==> src/rtl/snake_pkg.sv <==
// Shared types for the snake movement controller: directions, FSM states
// and the reversal helper.
package snake_pkg;

    typedef enum logic [1:0] {
        DIR_UP    = 2'd0,
        DIR_DOWN  = 2'd1,
        DIR_LEFT  = 2'd2,
        DIR_RIGHT = 2'd3
    } dir_t;

    typedef enum logic [1:0] {
        IDLE = 2'd0,
        WAIT = 2'd1,
        REQ  = 2'd2,
        HALT = 2'd3
    } ctrl_state_t;

    // Opposite directions differ only in bit 0 (UP/DOWN, LEFT/RIGHT).
    function automatic dir_t reverse(input dir_t d);
        return dir_t'(d ^ 2'b01);
    endfunction

endpackage

==> src/rtl/button_debounce.sv <==
// One button: 2-FF synchroniser, debounce counter, and a single-cycle pulse
// on each debounced 0->1 transition.
module button_debounce #(
    parameter int unsigned DEBOUNCE_CYCLES = 250000
) (
    input  logic i_clock,
    input  logic i_reset_n,
    input  logic i_button,
    output logic o_press
);

    localparam int unsigned CNT_W = $clog2(DEBOUNCE_CYCLES + 1);
    localparam logic [CNT_W-1:0] CNT_LAST = CNT_W'(DEBOUNCE_CYCLES - 1);

    logic [1:0]       sync_q, sync_d;
    logic             level_q, level_d;
    logic             press_q, press_d;
    logic [CNT_W-1:0] cnt_q, cnt_d;

    always_comb begin
        sync_d  = {sync_q[0], i_button};
        level_d = level_q;
        press_d = 1'b0;
        cnt_d   = '0;
        // Any sample that agrees with the accepted level restarts the run.
        if (sync_q[1] != level_q) begin
            if (cnt_q == CNT_LAST) begin
                level_d = sync_q[1];
                press_d = sync_q[1];
            end else begin
                cnt_d = cnt_q + 1'b1;
            end
        end
    end

    always_ff @(posedge i_clock) begin
        if (!i_reset_n) begin
            sync_q  <= '0;
            level_q <= 1'b0;
            press_q <= 1'b0;
            cnt_q   <= '0;
        end else begin
            sync_q  <= sync_d;
            level_q <= level_d;
            press_q <= press_d;
            cnt_q   <= cnt_d;
        end
    end

    assign o_press = press_q;

endmodule

==> src/rtl/snake_move_ctrl.sv <==
// Snake movement sequencer: button arbitration and reversal filtering,
// frame-paced step requests with req/ack handshake, halt and restart.
module snake_move_ctrl
    import snake_pkg::*;
#(
    parameter int unsigned DEBOUNCE_CYCLES = 250000,
    parameter int unsigned TICK_FRAMES     = 8,
    parameter int unsigned MIN_FRAMES      = 2
) (
    input  logic       i_clock,
    input  logic       i_reset_n,
    input  logic       i_up,
    input  logic       i_down,
    input  logic       i_left,
    input  logic       i_right,
    input  logic       i_frame_start,
    input  logic       i_step_ack,
    input  logic       i_speed_up,
    input  logic       i_game_over,
    output logic       o_step_req,
    output logic [1:0] o_dir,
    output logic       o_restart,
    output logic       o_running,
    output logic       o_overrun
);

    localparam int unsigned FW = $clog2(TICK_FRAMES + 1);
    localparam logic [FW-1:0] INTERVAL_INIT = FW'(TICK_FRAMES);
    localparam logic [FW-1:0] INTERVAL_MIN  = FW'(MIN_FRAMES);

    logic [3:0] press;

    button_debounce #(.DEBOUNCE_CYCLES(DEBOUNCE_CYCLES)) u_db_up (
        .i_clock(i_clock), .i_reset_n(i_reset_n), .i_button(i_up),    .o_press(press[0]));
    button_debounce #(.DEBOUNCE_CYCLES(DEBOUNCE_CYCLES)) u_db_down (
        .i_clock(i_clock), .i_reset_n(i_reset_n), .i_button(i_down),  .o_press(press[1]));
    button_debounce #(.DEBOUNCE_CYCLES(DEBOUNCE_CYCLES)) u_db_left (
        .i_clock(i_clock), .i_reset_n(i_reset_n), .i_button(i_left),  .o_press(press[2]));
    button_debounce #(.DEBOUNCE_CYCLES(DEBOUNCE_CYCLES)) u_db_right (
        .i_clock(i_clock), .i_reset_n(i_reset_n), .i_button(i_right), .o_press(press[3]));

    ctrl_state_t   state_q, state_d;
    dir_t          dir_q, dir_d;
    dir_t          pending_q, pending_d;
    logic [FW-1:0] interval_q, interval_d;
    logic [FW-1:0] count_q, count_d;
    logic          req_q, req_d;
    logic          restart_q, restart_d;
    logic          running_q, running_d;
    logic          overrun_q, overrun_d;

    logic cand_valid;
    dir_t cand;
    logic accept;

    always_comb begin
        cand_valid = |press;
        if (press[0])      cand = DIR_UP;
        else if (press[1]) cand = DIR_DOWN;
        else if (press[2]) cand = DIR_LEFT;
        else               cand = DIR_RIGHT;
        accept = cand_valid && (cand != dir_q) && (cand != reverse(dir_q));
    end

    always_comb begin
        state_d    = state_q;
        dir_d      = dir_q;
        pending_d  = pending_q;
        interval_d = interval_q;
        count_d    = count_q;
        req_d      = req_q;
        restart_d  = 1'b0;
        overrun_d  = overrun_q;

        if (i_speed_up && (interval_q > INTERVAL_MIN))
            interval_d = interval_q - 1'b1;

        case (state_q)
            IDLE: begin
                if (cand_valid) begin
                    state_d   = WAIT;
                    pending_d = cand;
                    count_d   = '0;
                end
            end
            WAIT: begin
                if (i_game_over) begin
                    state_d = HALT;
                    req_d   = 1'b0;
                end else begin
                    if (accept)
                        pending_d = cand;
                    // >= keeps pacing sane if a speed-up shrinks the interval below count.
                    if (i_frame_start) begin
                        if (count_q >= interval_q - 1'b1) begin
                            state_d = REQ;
                            req_d   = 1'b1;
                            count_d = '0;
                            // A reversal that slipped into pending at the previous commit is dropped here.
                            if (pending_q != reverse(dir_q))
                                dir_d = pending_q;
                        end else begin
                            count_d = count_q + 1'b1;
                        end
                    end
                end
            end
            REQ: begin
                if (i_game_over) begin
                    state_d = HALT;
                    req_d   = 1'b0;
                end else begin
                    if (accept)
                        pending_d = cand;
                    if (i_frame_start)
                        overrun_d = 1'b1;
                    if (i_step_ack) begin
                        state_d = WAIT;
                        req_d   = 1'b0;
                    end
                end
            end
            HALT: begin
                req_d = 1'b0;
                if (cand_valid) begin
                    state_d    = IDLE;
                    restart_d  = 1'b1;
                    dir_d      = DIR_RIGHT;
                    pending_d  = DIR_RIGHT;
                    interval_d = INTERVAL_INIT;
                    count_d    = '0;
                end
            end
            default: state_d = IDLE;
        endcase

        running_d = (state_d == WAIT) || (state_d == REQ);
    end

    always_ff @(posedge i_clock) begin
        if (!i_reset_n) begin
            state_q    <= IDLE;
            dir_q      <= DIR_RIGHT;
            pending_q  <= DIR_RIGHT;
            interval_q <= INTERVAL_INIT;
            count_q    <= '0;
            req_q      <= 1'b0;
            restart_q  <= 1'b0;
            running_q  <= 1'b0;
            overrun_q  <= 1'b0;
        end else begin
            state_q    <= state_d;
            dir_q      <= dir_d;
            pending_q  <= pending_d;
            interval_q <= interval_d;
            count_q    <= count_d;
            req_q      <= req_d;
            restart_q  <= restart_d;
            running_q  <= running_d;
            overrun_q  <= overrun_d;
        end
    end

    assign o_step_req = req_q;
    assign o_dir      = dir_q;
    assign o_restart  = restart_q;
    assign o_running  = running_q;
    assign o_overrun  = overrun_q;

endmodule

==> config.mk <==
export PLATFORM = asap7
export DESIGN_NAME = snake_move_ctrl
export DESIGN_NICKNAME = d
export VERILOG_FILES = /design/src/rtl/snake_pkg.sv /design/src/rtl/button_debounce.sv /design/src/rtl/snake_move_ctrl.sv
export SDC_FILE = /design/constraint.sdc
export NUM_CORES = 1
export LEC_CHECK = 0
export ABC_AREA = 1
export BUFFER_PORTS_ARGS = -buffer_cell BUFx2_ASAP7_75t_R
export CAP_MARGIN = 20
export CORE_MARGIN = 3
export CORE_UTILIZATION = 35
export CORNER = WC
export DETAILED_ROUTE_END_ITERATION = 16
export SLEW_MARGIN = 20
export SYNTH_ARGS = -nofsm -noshare
export SYNTH_HDL_FRONTEND = slang
export SYNTH_SLANG_ARGS = --single-unit
export TNS_END_PERCENT = 100
==> constraint.sdc <==
# times in ps, capacitances in fF
create_clock -name i_clock -period 550 [get_ports i_clock]
set_clock_uncertainty 20 [all_clocks]
set_input_delay 27.5 -clock i_clock [delete_from_list [all_inputs] [get_ports i_clock]]
set_output_delay 27.5 -clock i_clock [all_outputs]
set_load 1 [all_outputs]
==> load_flow_metrics.sql, run 1 <==
INSERT INTO impl_metrics (metric_group, metric, value, unit) VALUES
('synth', 'syn_nets', '650', ''),
('critical_path', 'rr_startpoint', 'state_q[0]', ''),
('pwr', 'total_leakage_power', '1.03', 'uW'),
('synth', 'post_synth_num_cell_types', '39', ''),
('critical_path', 'setup.worst_path.start_class', 'flop', ''),
('finish', 'antenna_cells', '0', ''),
('timing', 'time_the_final_worst_path_needs_with_i_o_delays_and_setup', '460', 'ps'),
('routing', 'm2Wirelength', '515', 'um'),
('clock_tree', 'clock_tree_from_tritoncts', 'done', ''),
('routing', 'post-route-drc-count', '0', ''),
('placed_design', 'globalplace.congestion', '0.546', ''),
('floorplanning', 'num_rows', '55', ''),
('floorplanning', 'initial_standard_cell_utilization_of_the_core', '0.357', ''),
('clock_tree', 'cts_setup_buffers', '0', ''),
('pwr', 'p_sw_frac', '0.226', ''),
('finish', 'final_core_utilization', '0.390', ''),
('synth', 'postSynth.topFlopCell', 'DFFHQNx1', ''),
('global_routing', 'track_usage', '0.0333', ''),
('timing', 'timing.max_slew.rel_slack', '0.613', ''),
('routing', 'wl_per_cell', '1.51', 'um'),
('finish', 'layout.cells.most_common_list', '106 x DFFHQNx1, 105 x INVx1, 77 x NAND2x1', ''),
('routing', 'via_per_inst', '6.09', ''),
('timing', 'layout_setup_ws', '89.8', 'ps'),
('clock_tree', 'clk_sink_count', '106', ''),
('critical_path', 'rr_endpoint', 'count_q[3]', ''),
('floorplanning', 'fp.coreArea', '224', 'sq um'),
('run_status', 'status', 'finished, final reports clean', ''),
('clock_tree', 'cts-root-buf', 'BUFx4', ''),
('clock_tree', 'post_cts.resized_instances', '0', ''),
('finish', 'filler_instances', '1058', ''),
('timing', 'finalCritPeriodShare', '0.837', ''),
('timing', 'final_setup_violating_endpoints', '0', ''),
('synth', 'syn-mean-instance-area', '0.125', 'sq um'),
('flow_run', 'maxCapViolCount', '0', ''),
('global_routing', 'globalRouteOverflowTotal', '0', ''),
('clock_tree', 'maximum_number_of_buffers_from_clock_root_to_sink', '2', ''),
('timing', 'tns', '0', 'ps'),
('routing', 'm3_length', '596', 'um'),
('global_routing', 'first_global_vias', '4720', ''),
('floorplanning', 'die_height', '21.1', 'um'),
('finish', 'final_common_cell', 'DFFHQNx1', ''),
('timing', 'finalHoldViolCount', '0', ''),
('synth', 'postSynthCellCount', '640', ''),
('pwr', 'ir_drop', '1.54', 'mV'),
('critical_path', 'critical_path.endpoint', 'count_q[3]', ''),
('clock_tree', 'cts_made_buffers', '9', ''),
('critical_path', 'critPathCaptureType', 'flop', ''),
('critical_path', 'critPathMaxFanout', '7', ''),
('min_path', 'timing.hold.worst.class', 'primary input to flop', ''),
('critical_path', 'worst-setup-path-type', 'flop to flop', ''),
('placed_design', 'placement.io_buffers', '15', ''),
('global_routing', 'grt_start_max_net_pins', '17', ''),
('critical_path', 'data_required_time_of_the_critical_path', '607', 'ps'),
('floorplanning', 'floorplan.die.width', '21.1', 'um'),
('pwr', 'power.clock.fraction', '0.366', ''),
('synth', 'synth_async_sr_flop_share', '0', ''),
('timing', 'grt_setup_unrepaired', 'no', ''),
('timing', 'drv_slew', '0', ''),
('pwr', 'design_power_total', '331', 'uW'),
('timing', 'fmaxAchievable', '2170', 'MHz'),
('synth', 'seq_area_frac_synth', '0.387', ''),
('pwr', 'power.density_cell_area', '3790', 'nW/um^2'),
('synth', 'post_synthesis_cell_area', '79.9', 'sq um'),
('pwr', 'internal_power', '255', 'uW'),
('pwr', 'total_switching_power', '74.6', 'uW'),
('finish', 'layout_cell_share_with_drive_strength_beyond_1', '0.224', ''),
('critical_path', 'worstRegToRegCells', '8', ''),
('critical_path', 'setup_slack_of_the_worst_register_to_register_path', '90', 'ps'),
('finish', 'finish.net_count', '688', ''),
('clock_tree', 'clk_pin_slew', '45', 'ps'),
('clock_tree', 'cts_max_level', '3', '');
-- kinds of logic (layout without fill, tap and decap cells) --
group,Yosys count,count (layout),share of synthesized area
xor gates and xnor gates,15,15,0.0303
and+or+nand+nor,291,291,0.367
AOI/OAI and AO/OA,103,103,0.138
buffers and inverters,125,168,0.0783
DFF,106,106,0.387
-- how the worst min path moves through the flow --
stage                                 to  depth (start not counted)
finish                     interval_q[3]                          5
global route         u_db_left.sync_q[0]                          5
CTS                           state_q[1]                          6
detailed placement   u_db_left.sync_q[0]                          2
global placement    u_db_right.sync_q[0]                          2
floorplan            u_db_down.sync_q[0]                          1
-- what timing repair did --
item / CTS / global route
hold endpoints to repair: 13 / 1
endpoints found under the setup margin: 0 / 0
hold buffers: 20 / 1
-- area by class of cell --
cell class	instances	area [sq um]	area share
multi-input cells	409	42.8	0.490
flip-flops and latches	106	30.9	0.354
inverters	111	4.97	0.0570
well taps	110	3.21	0.0368
repair buffers	41	3.08	0.0353
clock buffers	15	2.25	0.0257
clock inverters	1	0.0729	0.000836
-- per-stage QoR --
stage | cell area (sq um) | cells
after global placement | 83.4 | 756
final | 87.2 | 793
after CTS | 87.2 | 792
after detailed placement | 83.4 | 756
after floorplan | 79.9 | 640
after global routing | 87.2 | 793
-- worst max-delay path: stages, from the launching register on --
cell and delay [ps]:
DFFHQNx1 127, NOR2x1 53, INVx2 36, AO21x1 44
OAI21x1 36, NAND2x1 35, NOR2x1 23, XOR2x2 49
NOR2x2 14
-- synthesized netlist by cell type, drive strengths merged (13+ instances only) --
library cell / instances / share of area
OA21: 16 / 0.020
NAND2: 81 / 0.092
NOR2: 71 / 0.088
AND3: 56 / 0.066
OAI21: 18 / 0.026
AO21: 34 / 0.037
AND2: 26 / 0.029
AND4: 17 / 0.022
AOI21: 30 / 0.044
DFFHQN: 106 / 0.39
INV: 111 / 0.062
BUF: 14 / 0.016
NAND3: 13 / 0.033
XOR2: 14 / 0.028
-- sequential cells by signal, indices dropped and copies added, names as in the netlist, 2 cells and up --
| signal | cells |
|---|---|
| state_q | 2 |
| count_q | 4 |
| u_db_down.cnt_q | 18 |
| u_db_left.sync_q | 2 |
| o_dir | 2 |
| pending_q | 2 |
| u_db_right.sync_q | 2 |
| u_db_up.cnt_q | 18 |
| u_db_down.sync_q | 2 |
| u_db_left.cnt_q | 18 |
| u_db_right.cnt_q | 18 |
| interval_q | 4 |
| u_db_up.sync_q | 2 |
-- metal layers --
metal  track usage  part of all wire
M2          0.0726              0.43
M3          0.0677              0.50
M4          0.0126             0.051
M5         0.00795             0.018
M6               0                 0
M7               0                 0
-- power by group through the flow --
stage          Clock, uW  Sequential (uW)  Combinational [uW]
6_report             121              184                26.0
5_1_grt              130              184                27.4
4_1_cts              124              184                26.1
3_5_place_dp           0              192                23.8
3_3_place_gp           0              191                23.7
2_1_floorplan          0              190                24.1
(Power assumes the default switching activity.)
==> run 2, diff against run 1 <==
--- a/config.mk
+++ b/config.mk
@@ -5,7 +5,7 @@
 export SDC_FILE = /design/constraint.sdc
 export NUM_CORES = 1
 export LEC_CHECK = 0
-export ABC_AREA = 1
+export ABC_AREA = 0
 export BUFFER_PORTS_ARGS = -buffer_cell BUFx2_ASAP7_75t_R
 export CAP_MARGIN = 20
 export CORE_MARGIN = 3
==> constraint.sdc (replaced) <==
# times in ps, capacitances in fF
create_clock -name i_clock -period 470 [get_ports i_clock]
set_clock_uncertainty 20 [all_clocks]
set_input_delay 23.5 -clock i_clock [delete_from_list [all_inputs] [get_ports i_clock]]
set_output_delay 23.5 -clock i_clock [all_outputs]
set_load 1 [all_outputs]
==> run 2 against run 1 <==
The run now ends with negative setup slack unresolved. Synthesized cell count fell by 20%. Register-to-register slack got worse by 200 ps. First-iteration DRC count rose by 12%.
==> load_flow_metrics.sql, run 2 <==
INSERT INTO impl_metrics (metric_group, metric, value, unit) VALUES
('run_status', 'status', 'finished, violations left', ''),
('run_status', 'violated_checks', 'negative setup slack', ''),
('finish', 'flow.area_growth_from_synthesis', '18.7', '%'),
('global_routing', 'first_global_vias', '4482', ''),
('floorplanning', 'initial_standard_cell_utilization_of_the_core', '0.357', ''),
('synth', 'main_area_contributors_after_synthesis', 'DFFHQNx1 45%, AND3x1 8.0%, NAND2x1 6.9%', ''),
('routing', 'drtPass1Iterations', '4', ''),
('finish', 'layout.cells.most_common_list', '109 x BUFx2, 106 x DFFHQNx1, 63 x AND3x1', ''),
('synth', 'synth_async_sr_flop_share', '0', ''),
('timing', 'tightest_slew', '163', 'ps'),
('routing', 'wl_per_cell', '1.49', 'um'),
('routing', 'via_per_inst', '6.17', ''),
('pwr', 'power.density_cell_area', '4190', 'nW/um^2'),
('synth', 'yosys_register_bits', '106', ''),
('clock_tree', 'clk_pin_slew', '42', 'ps'),
('pwr', 'design_power_total', '342', 'uW'),
('routing', 'm2Wirelength', '483', 'um'),
('clock_tree', 'clock_tree_from_tritoncts', 'done', ''),
('floorplanning', 'fp.coreArea', '193', 'sq um'),
('routing', 'post-route-drc-count', '0', ''),
('timing', 'finalHoldViolCount', '0', ''),
('routing', 'totalWireLength', '1.10', 'mm'),
('routing', 'm3_length', '541', 'um'),
('synth', 'syn-mean-instance-area', '0.134', 'sq um'),
('placed_design', 'detailed_place_hpwl', '807', 'um'),
('critical_path', 'worst-setup-path-type', 'flop to flop', ''),
('clock_tree', 'maximum_number_of_buffers_from_clock_root_to_sink', '2', ''),
('timing', 'time_the_final_worst_path_needs_with_i_o_delays_and_setup', '576', 'ps'),
('global_routing', 'grt_start_max_net_pins', '24', ''),
('synth', 'postSynth.topFlopCell', 'DFFHQNx1', ''),
('critical_path', 'worst-endpoint-arrival', '639', 'ps'),
('critical_path', 'data_required_time_of_the_critical_path', '533', 'ps'),
('finish', 'final_core_utilization', '0.424', ''),
('routing', 'antenna_violating_nets_post_route', '0', ''),
('critical_path', 'critPathMaxFanout', '2', ''),
('timing', 'layout_setup_ws', '-106', 'ps'),
('critical_path', 'critPathCaptureType', 'flop', ''),
('clock_tree', 'clk_sink_count', '106', ''),
('synth', 'synth_top_cells_by_count', '106 x DFFHQNx1, 63 x AND3x1, 54 x NAND2x1, 47 x INVx1, 37 x OR3x1', ''),
('floorplanning', 'die_area', '401', 'sq um'),
('placed_design', 'globalplace.congestion', '0.530', ''),
('timing', 'timing.max_slew.rel_slack', '0.490', ''),
('flow_run', 'maxCapViolCount', '0', ''),
('floorplanning', 'num_io_pins', '16', ''),
('finish', 'antenna_cells', '0', ''),
('critical_path', 'setup.worst_path.start_class', 'flop', ''),
('synth', 'post_synthesis_cell_area', '68.8', 'sq um'),
('finish', 'final_common_cell', 'BUFx2', ''),
('synth', 'postSynthCellCount', '515', ''),
('placed_design', 'placed_cells_incl_taps', '685', ''),
('timing', 'final_setup_violating_endpoints', '22', ''),
('synth', 'yosys.cell_count.top_type', 'DFFHQNx1', ''),
('timing', 'finalCritPeriodShare', '1.23', ''),
('global_routing', 'track_usage', '0.0335', ''),
('floorplanning', 'num_rows', '51', ''),
('clock_tree', 'worst_skew_pair.late_latency', '97', 'ps'),
('synth', 'synthesis.yosys.warnings', '1', ''),
('timing', 'grt_setup_unrepaired', 'yes', ''),
('synth', 'syn_nets', '525', ''),
('routing', 'detailroute.wirelength.m4', '50', 'um'),
('clock_tree', 'cts_made_buffers', '9', ''),
('routing', 'routed-via-count', '4540', ''),
('timing', 'drv_slew', '0', ''),
('synth', 'seq_area_frac_synth', '0.449', ''),
('timing', 'fmaxAchievable', '1740', 'MHz'),
('clock_tree', 'cts-root-buf', 'BUFx4', ''),
('placed_design', 'worst_slack_after_detailed_placement', '-114', 'ps'),
('min_path', 'timing.hold.worst.class', 'primary input to flop', ''),
('floorplanning', 'die_height', '20.0', 'um'),
('synth', 'post_synth_num_cell_types', '31', ''),
('finish', 'finish.net_count', '640', ''),
('finish', 'layout_cell_share_with_drive_strength_beyond_1', '0.399', ''),
('clock_tree', 'cts_max_level', '3', ''),
('floorplanning', 'floorplan.die.width', '20.0', 'um'),
('global_routing', 'grt_first_pass_wirelength', '1.87', 'mm'),
('routing', 'drt_initial_violations', '95', ''),
('finish', 'layoutNonFillerInstCount', '736', ''),
('pwr', 'ir_drop', '1.29', 'mV'),
('global_routing', 'globalRouteOverflowTotal', '0', ''),
('pwr', 'total_leakage_power', '1.11', 'uW'),
('synth', 'post-synth-top-area-fraction', '0.449', ''),
('synth', 'synth_area_leader_cell', 'DFFHQNx1', ''),
('placed_design', 'placement.io_buffers', '15', '');
run 2: changes by cell type after synthesis, moves of 14 or more:
cell | before | now
AO21x1 | 33 | 14
AOI21x1 | 30 | 4
INVx1 | 105 | 47
NAND2x1 | 77 | 54
NOR2x1 | 57 | 9
NOR2x2 | 14 | 0
OR2x2 | 4 | 20
OR3x1 | 10 | 37
run 2: kinds of logic (layout without fill, tap and decap cells):
| logic type | Yosys count | count (layout) | synth area share |
|---|---|---|---|
| simple gates | 260 | 260 | 0.347 |
| flops | 106 | 106 | 0.449 |
| buf+inv | 65 | 184 | 0.0490 |
| compound gates | 59 | 59 | 0.0967 |
| xor+xnor | 25 | 25 | 0.0583 |
run 2: stage by stage:
stage	cell area [sq um]	setup TNS [ps]	hold slack, ps
3_5_place_dp	77.1	-1078	39.2
4_1_cts	81.1	-924	0.392
2_1_floorplan	68.9	-1781	13.1
5_1_grt	81.6	-1176	0.404
6_report	81.6	-874	3.84
3_3_place_gp	77.1	-994	39.3
run 2: area by class of cell:
cell class | instances | area (sq um)
multi-input cells | 344 | 34.6
clock buffers | 14 | 1.37
flip-flops and latches | 106 | 30.9
well taps | 102 | 2.97
repair buffers | 122 | 9.59
fillers | 965 | 111
clock inverters | 1 | 0.117
inverters | 47 | 2.08
run 2: per-layer routing:
metal / track usage / vias up
M7: 0 / -
M6: 0 / 0
M5: 0.0107 / 2
M4: 0.0128 / 14
M3: 0.0671 / 102
M2: 0.0717 / 2446
M1: - / 1976
run 2: worst max-delay path, cell delays in order (launching register included):
cell and delay, ps:
DFFHQNx1 87, OR5x2 92, OR4x2 68, OR4x2 70, OR4x2 76, OR4x1 69
XOR2x2 55, AND2x4 26
run 2: final timing paths:
check	startpoint	slack [ps]	depth (start not counted)	to
min	i_reset_n	4	3	u_db_up.o_press
min reg2reg	u_db_left.sync_q[0]	46	1	u_db_left.sync_q[1]
max	u_db_right.cnt_q[0]	-106	7	u_db_right.cnt_q[17]
max reg2reg	u_db_right.cnt_q[0]	-106	7	u_db_right.cnt_q[17]
run 2: timing repair:
item | 4_1_cts | 5_1_grt
hold endpoints to repair | 16 | 0
hold buffers | 20 | 0
setup buffers | 10 | 6
endpoints found under the setup margin | 25 | 26
resized for setup | 12 | 4
pin swaps | 24 | 16
run 2: power by group:
| group | total (uW) | switching, uW | internal, uW | leakage [uW] |
|---|---|---|---|---|
| clock | 105 | 65.3 | 39.3 | 0.0236 |
| sequential | 213 | 1.86 | 211 | 0.273 |
| combinational | 24.2 | 11.0 | 12.4 | 0.816 |
==> run 3, diff against run 2 <==
--- a/config.mk
+++ b/config.mk
@@ -6,12 +6,14 @@
 export NUM_CORES = 1
 export LEC_CHECK = 0
 export ABC_AREA = 0
-export BUFFER_PORTS_ARGS = -buffer_cell BUFx2_ASAP7_75t_R
 export CAP_MARGIN = 20
 export CORE_MARGIN = 3
-export CORE_UTILIZATION = 35
+export CORE_UTILIZATION = 63
 export CORNER = WC
 export DETAILED_ROUTE_END_ITERATION = 16
+export DONT_BUFFER_PORTS = 1
+export PLACE_DENSITY = 0.81
+export SKIP_CTS_REPAIR_TIMING = 1
 export SLEW_MARGIN = 20
 export SYNTH_ARGS = -nofsm -noshare
 export SYNTH_HDL_FRONTEND = slang
==> run 3 against run 2 <==
Die area down 32%. Register-to-register slack worse by 14 ps. Non-clock buffer count up 19. Total power up 6.3%. Clock power up 15%. Flip-flop and latch count unchanged. First-iteration DRC count up 49%. Via count up 4.0%. Routed wire length up 5.1%. Critical path depth unchanged. Cell count down 1.1%. The run still ends with negative setup slack unresolved. Largest power group unchanged.
==> load_flow_metrics.sql, run 3 (same netlist as run 2, synthesis figures left out) <==
INSERT INTO impl_metrics (metric_group, metric, value, unit) VALUES
('run_status', 'status', 'finished, violations left', ''),
('run_status', 'violated_checks', 'negative setup slack', ''),
('placed_design', 'detailed_place_hpwl', '772', 'um'),
('timing', 'grt_setup_unrepaired', 'yes', ''),
('finish', 'layout_cell_share_with_drive_strength_beyond_1', '0.424', ''),
('routing', 'wl_per_cell', '1.59', 'um'),
('clock_tree', 'worst_skew_pair.late_latency', '111', 'ps'),
('placed_design', 'placement.io_buffers', '0', ''),
('floorplanning', 'num_rows', '37', ''),
('floorplanning', 'die_area', '271', 'sq um'),
('finish', 'final_core_utilization', '0.802', ''),
('min_path', 'min_to', 'u_db_up.level_q', ''),
('clock_tree', 'cts_made_buffers', '9', ''),
('critical_path', 'rr_endpoint', 'u_db_right.cnt_q[17]', ''),
('pwr', 'pwr-share-comb', '0.077', ''),
('pwr', 'ir_drop', '4.42', 'mV'),
('pwr', 'p_sw_frac', '0.244', ''),
('clock_tree', 'clk_sink_count', '106', ''),
('pwr', 'power.clock.fraction', '0.334', ''),
('pwr', 'internal_power', '274', 'uW'),
('critical_path', 'setup.worst_path.start_class', 'flop', ''),
('routing', 'drtPass1Iterations', '4', ''),
('global_routing', 'first_global_vias', '4241', ''),
('pwr', 'power.density_cell_area', '4360', 'nW/um^2'),
('routing', 'm3_length', '605', 'um'),
('routing', 'totalWireLength', '1.16', 'mm'),
('critical_path', 'worst-endpoint-arrival', '661', 'ps'),
('timing', 'final_setup_violating_endpoints', '30', ''),
('critical_path', 'slowest_delay', '96', 'ps'),
('min_path', 'min_path_cells', '4', ''),
('critical_path', 'critPathSlowestCell', 'DFFHQNx1', ''),
('finish', 'flow.area_growth_from_synthesis', '21.4', '%'),
('clock_tree', 'clock_tree_from_tritoncts', 'done', ''),
('routing', 'post-route-drc-count', '0', ''),
('critical_path', 'setup_slack_of_the_worst_register_to_register_path', '-120', 'ps'),
('critical_path', 'data_required_time_of_the_critical_path', '540', 'ps'),
('critical_path', 'cpMostUsedCell', 'OR4x2', ''),
('pwr', 'design_power_total', '364', 'uW'),
('timing', 'finalCritPeriodShare', '1.26', ''),
('clock_tree', 'maximum_number_of_buffers_from_clock_root_to_sink', '2', ''),
('timing', 'drv_slew', '0', ''),
('clock_tree', 'clk_pin_slew', '85', 'ps'),
('finish', 'antenna_cells', '0', ''),
('floorplanning', 'floorplan.die.width', '16.4', 'um'),
('timing', 'time_the_final_worst_path_needs_with_i_o_delays_and_setup', '590', 'ps'),
('critical_path', 'worst-setup-path-type', 'flop to flop', ''),
('routing', 'routed-via-count', '4721', ''),
('global_routing', 'track_usage', '0.0474', ''),
('finish', 'fin_area', '83.5', 'sq um'),
('timing', 'finalHoldViolCount', '0', ''),
('pwr', 'total_switching_power', '88.7', 'uW'),
('routing', 'drt_initial_violations', '142', ''),
('routing', 'antenna_violating_nets_post_route', '0', ''),
('pwr', 'total_leakage_power', '1.17', 'uW'),
('timing', 'timing.max_slew.rel_slack', '0.511', ''),
('finish', 'layout.cells.most_common_list', '127 x BUFx2, 106 x DFFHQNx1, 62 x AND3x1', ''),
('min_path', 'timing.hold.worst.class', 'primary input to flop', ''),
('placed_design', 'placedInstanceArea', '74.8', 'sq um'),
('routing', 'm2Wirelength', '454', 'um'),
('timing', 'tightest_slew', '157', 'ps'),
('routing', 'detailroute.wirelength.m4', '80', 'um'),
('placed_design', 'globalplace.congestion', '0.518', ''),
('critical_path', 'crit_chain', 'OR5x2 > OR4x2 > OR4x2 > OR4x2 > OR4x1 > XOR2x2 > AND2x4', ''),
('floorplanning', 'num_io_pins', '16', ''),
('floorplanning', 'die_height', '16.4', 'um'),
('timing', 'layout_setup_ws', '-120', 'ps'),
('flow_run', 'maxCapViolCount', '0', ''),
('finish', 'finish.net_count', '659', ''),
('global_routing', 'grt_first_pass_wirelength', '1.76', 'mm'),
('clock_tree', 'cts-root-buf', 'BUFx2', ''),
('floorplanning', 'initial_standard_cell_utilization_of_the_core', '0.661', ''),
('floorplanning', 'fp.coreArea', '104', 'sq um'),
('global_routing', 'grt_start_max_net_pins', '24', ''),
('pwr', 'seq_power_share', '0.589', ''),
('critical_path', 'critPathMaxFanout', '2', ''),
('critical_path', 'rr_startpoint', 'u_db_right.cnt_q[4]', ''),
('clock_tree', 'cts_max_level', '3', ''),
('global_routing', 'globalRouteOverflowTotal', '0', ''),
('critical_path', 'critPathCaptureType', 'flop', ''),
('routing', 'via_per_inst', '6.48', ''),
('critical_path', 'worstRegToRegCells', '7', ''),
('finish', 'final_common_cell', 'BUFx2', ''),
('min_path', 'hp-start', 'i_reset_n', ''),
('timing', 'fmaxAchievable', '1690', 'MHz');
run 3: per-stage QoR:
stage               setup TNS, ps  setup slack [ps]  cells  hold slack [ps]
global placement             -883              -109    637             13.3
CTS                         -1362              -131    653             -127
finish                      -1354              -120    728             14.3
floorplan                   -1781              -167    515             13.1
global route                -1666              -127    728             1.29
detailed placement           -994              -115    637             13.5
run 3: power groups by stage:
stage | Combinational, uW | Sequential [uW] | Clock, uW
after global placement | 18.0 | 223 | 0
final | 28.1 | 214 | 121
after detailed placement | 18.3 | 223 | 0
after global routing | 29.3 | 215 | 129
after CTS | 18.5 | 214 | 123
after floorplan | 15.8 | 223 | 0
run 3: critical path, delay by kind of cell (launching register included):
family / cells / cell delay, ps
xor+xnor: 1 / 55
flops: 1 / 96
simple gates: 6 / 399
run 3: routing by layer:
metal,vias up,global-route usage,part of all wire
M7,-,0,0
M6,0,0,0
M5,0,0.00889,0.014
M4,15,0.0216,0.069
M3,135,0.0986,0.52
M2,2556,0.0999,0.39
M1,2015,-,-
run 3: area by class of cell:
cell class | instances | area [sq um]
Sequential cell | 106 | 30.9
Multi-Input combinational cell | 344 | 34.7
Clock inverter | 5 | 0.977
Tap cell | 74 | 2.16
Fill cell | 442 | 20.6
Clock buffer | 11 | 1.30
Inverter | 47 | 2.08
Timing Repair Buffer | 141 | 11.3
run 3: how the worst max path moves through the flow:
stage	endpoint	cells past startpoint	startpoint	slack [ps]
after floorplan	u_db_right.cnt_q[17]	7	u_db_right.cnt_q[0]	-167
after global placement	u_db_right.cnt_q[16]	8	u_db_right.cnt_q[4]	-109
after detailed placement	u_db_right.cnt_q[16]	8	u_db_right.cnt_q[3]	-115
after CTS	u_db_right.cnt_q[16]	8	u_db_right.cnt_q[3]	-131
after global routing	u_db_right.cnt_q[17]	7	u_db_right.cnt_q[4]	-127
final	u_db_right.cnt_q[17]	7	u_db_right.cnt_q[4]	-120
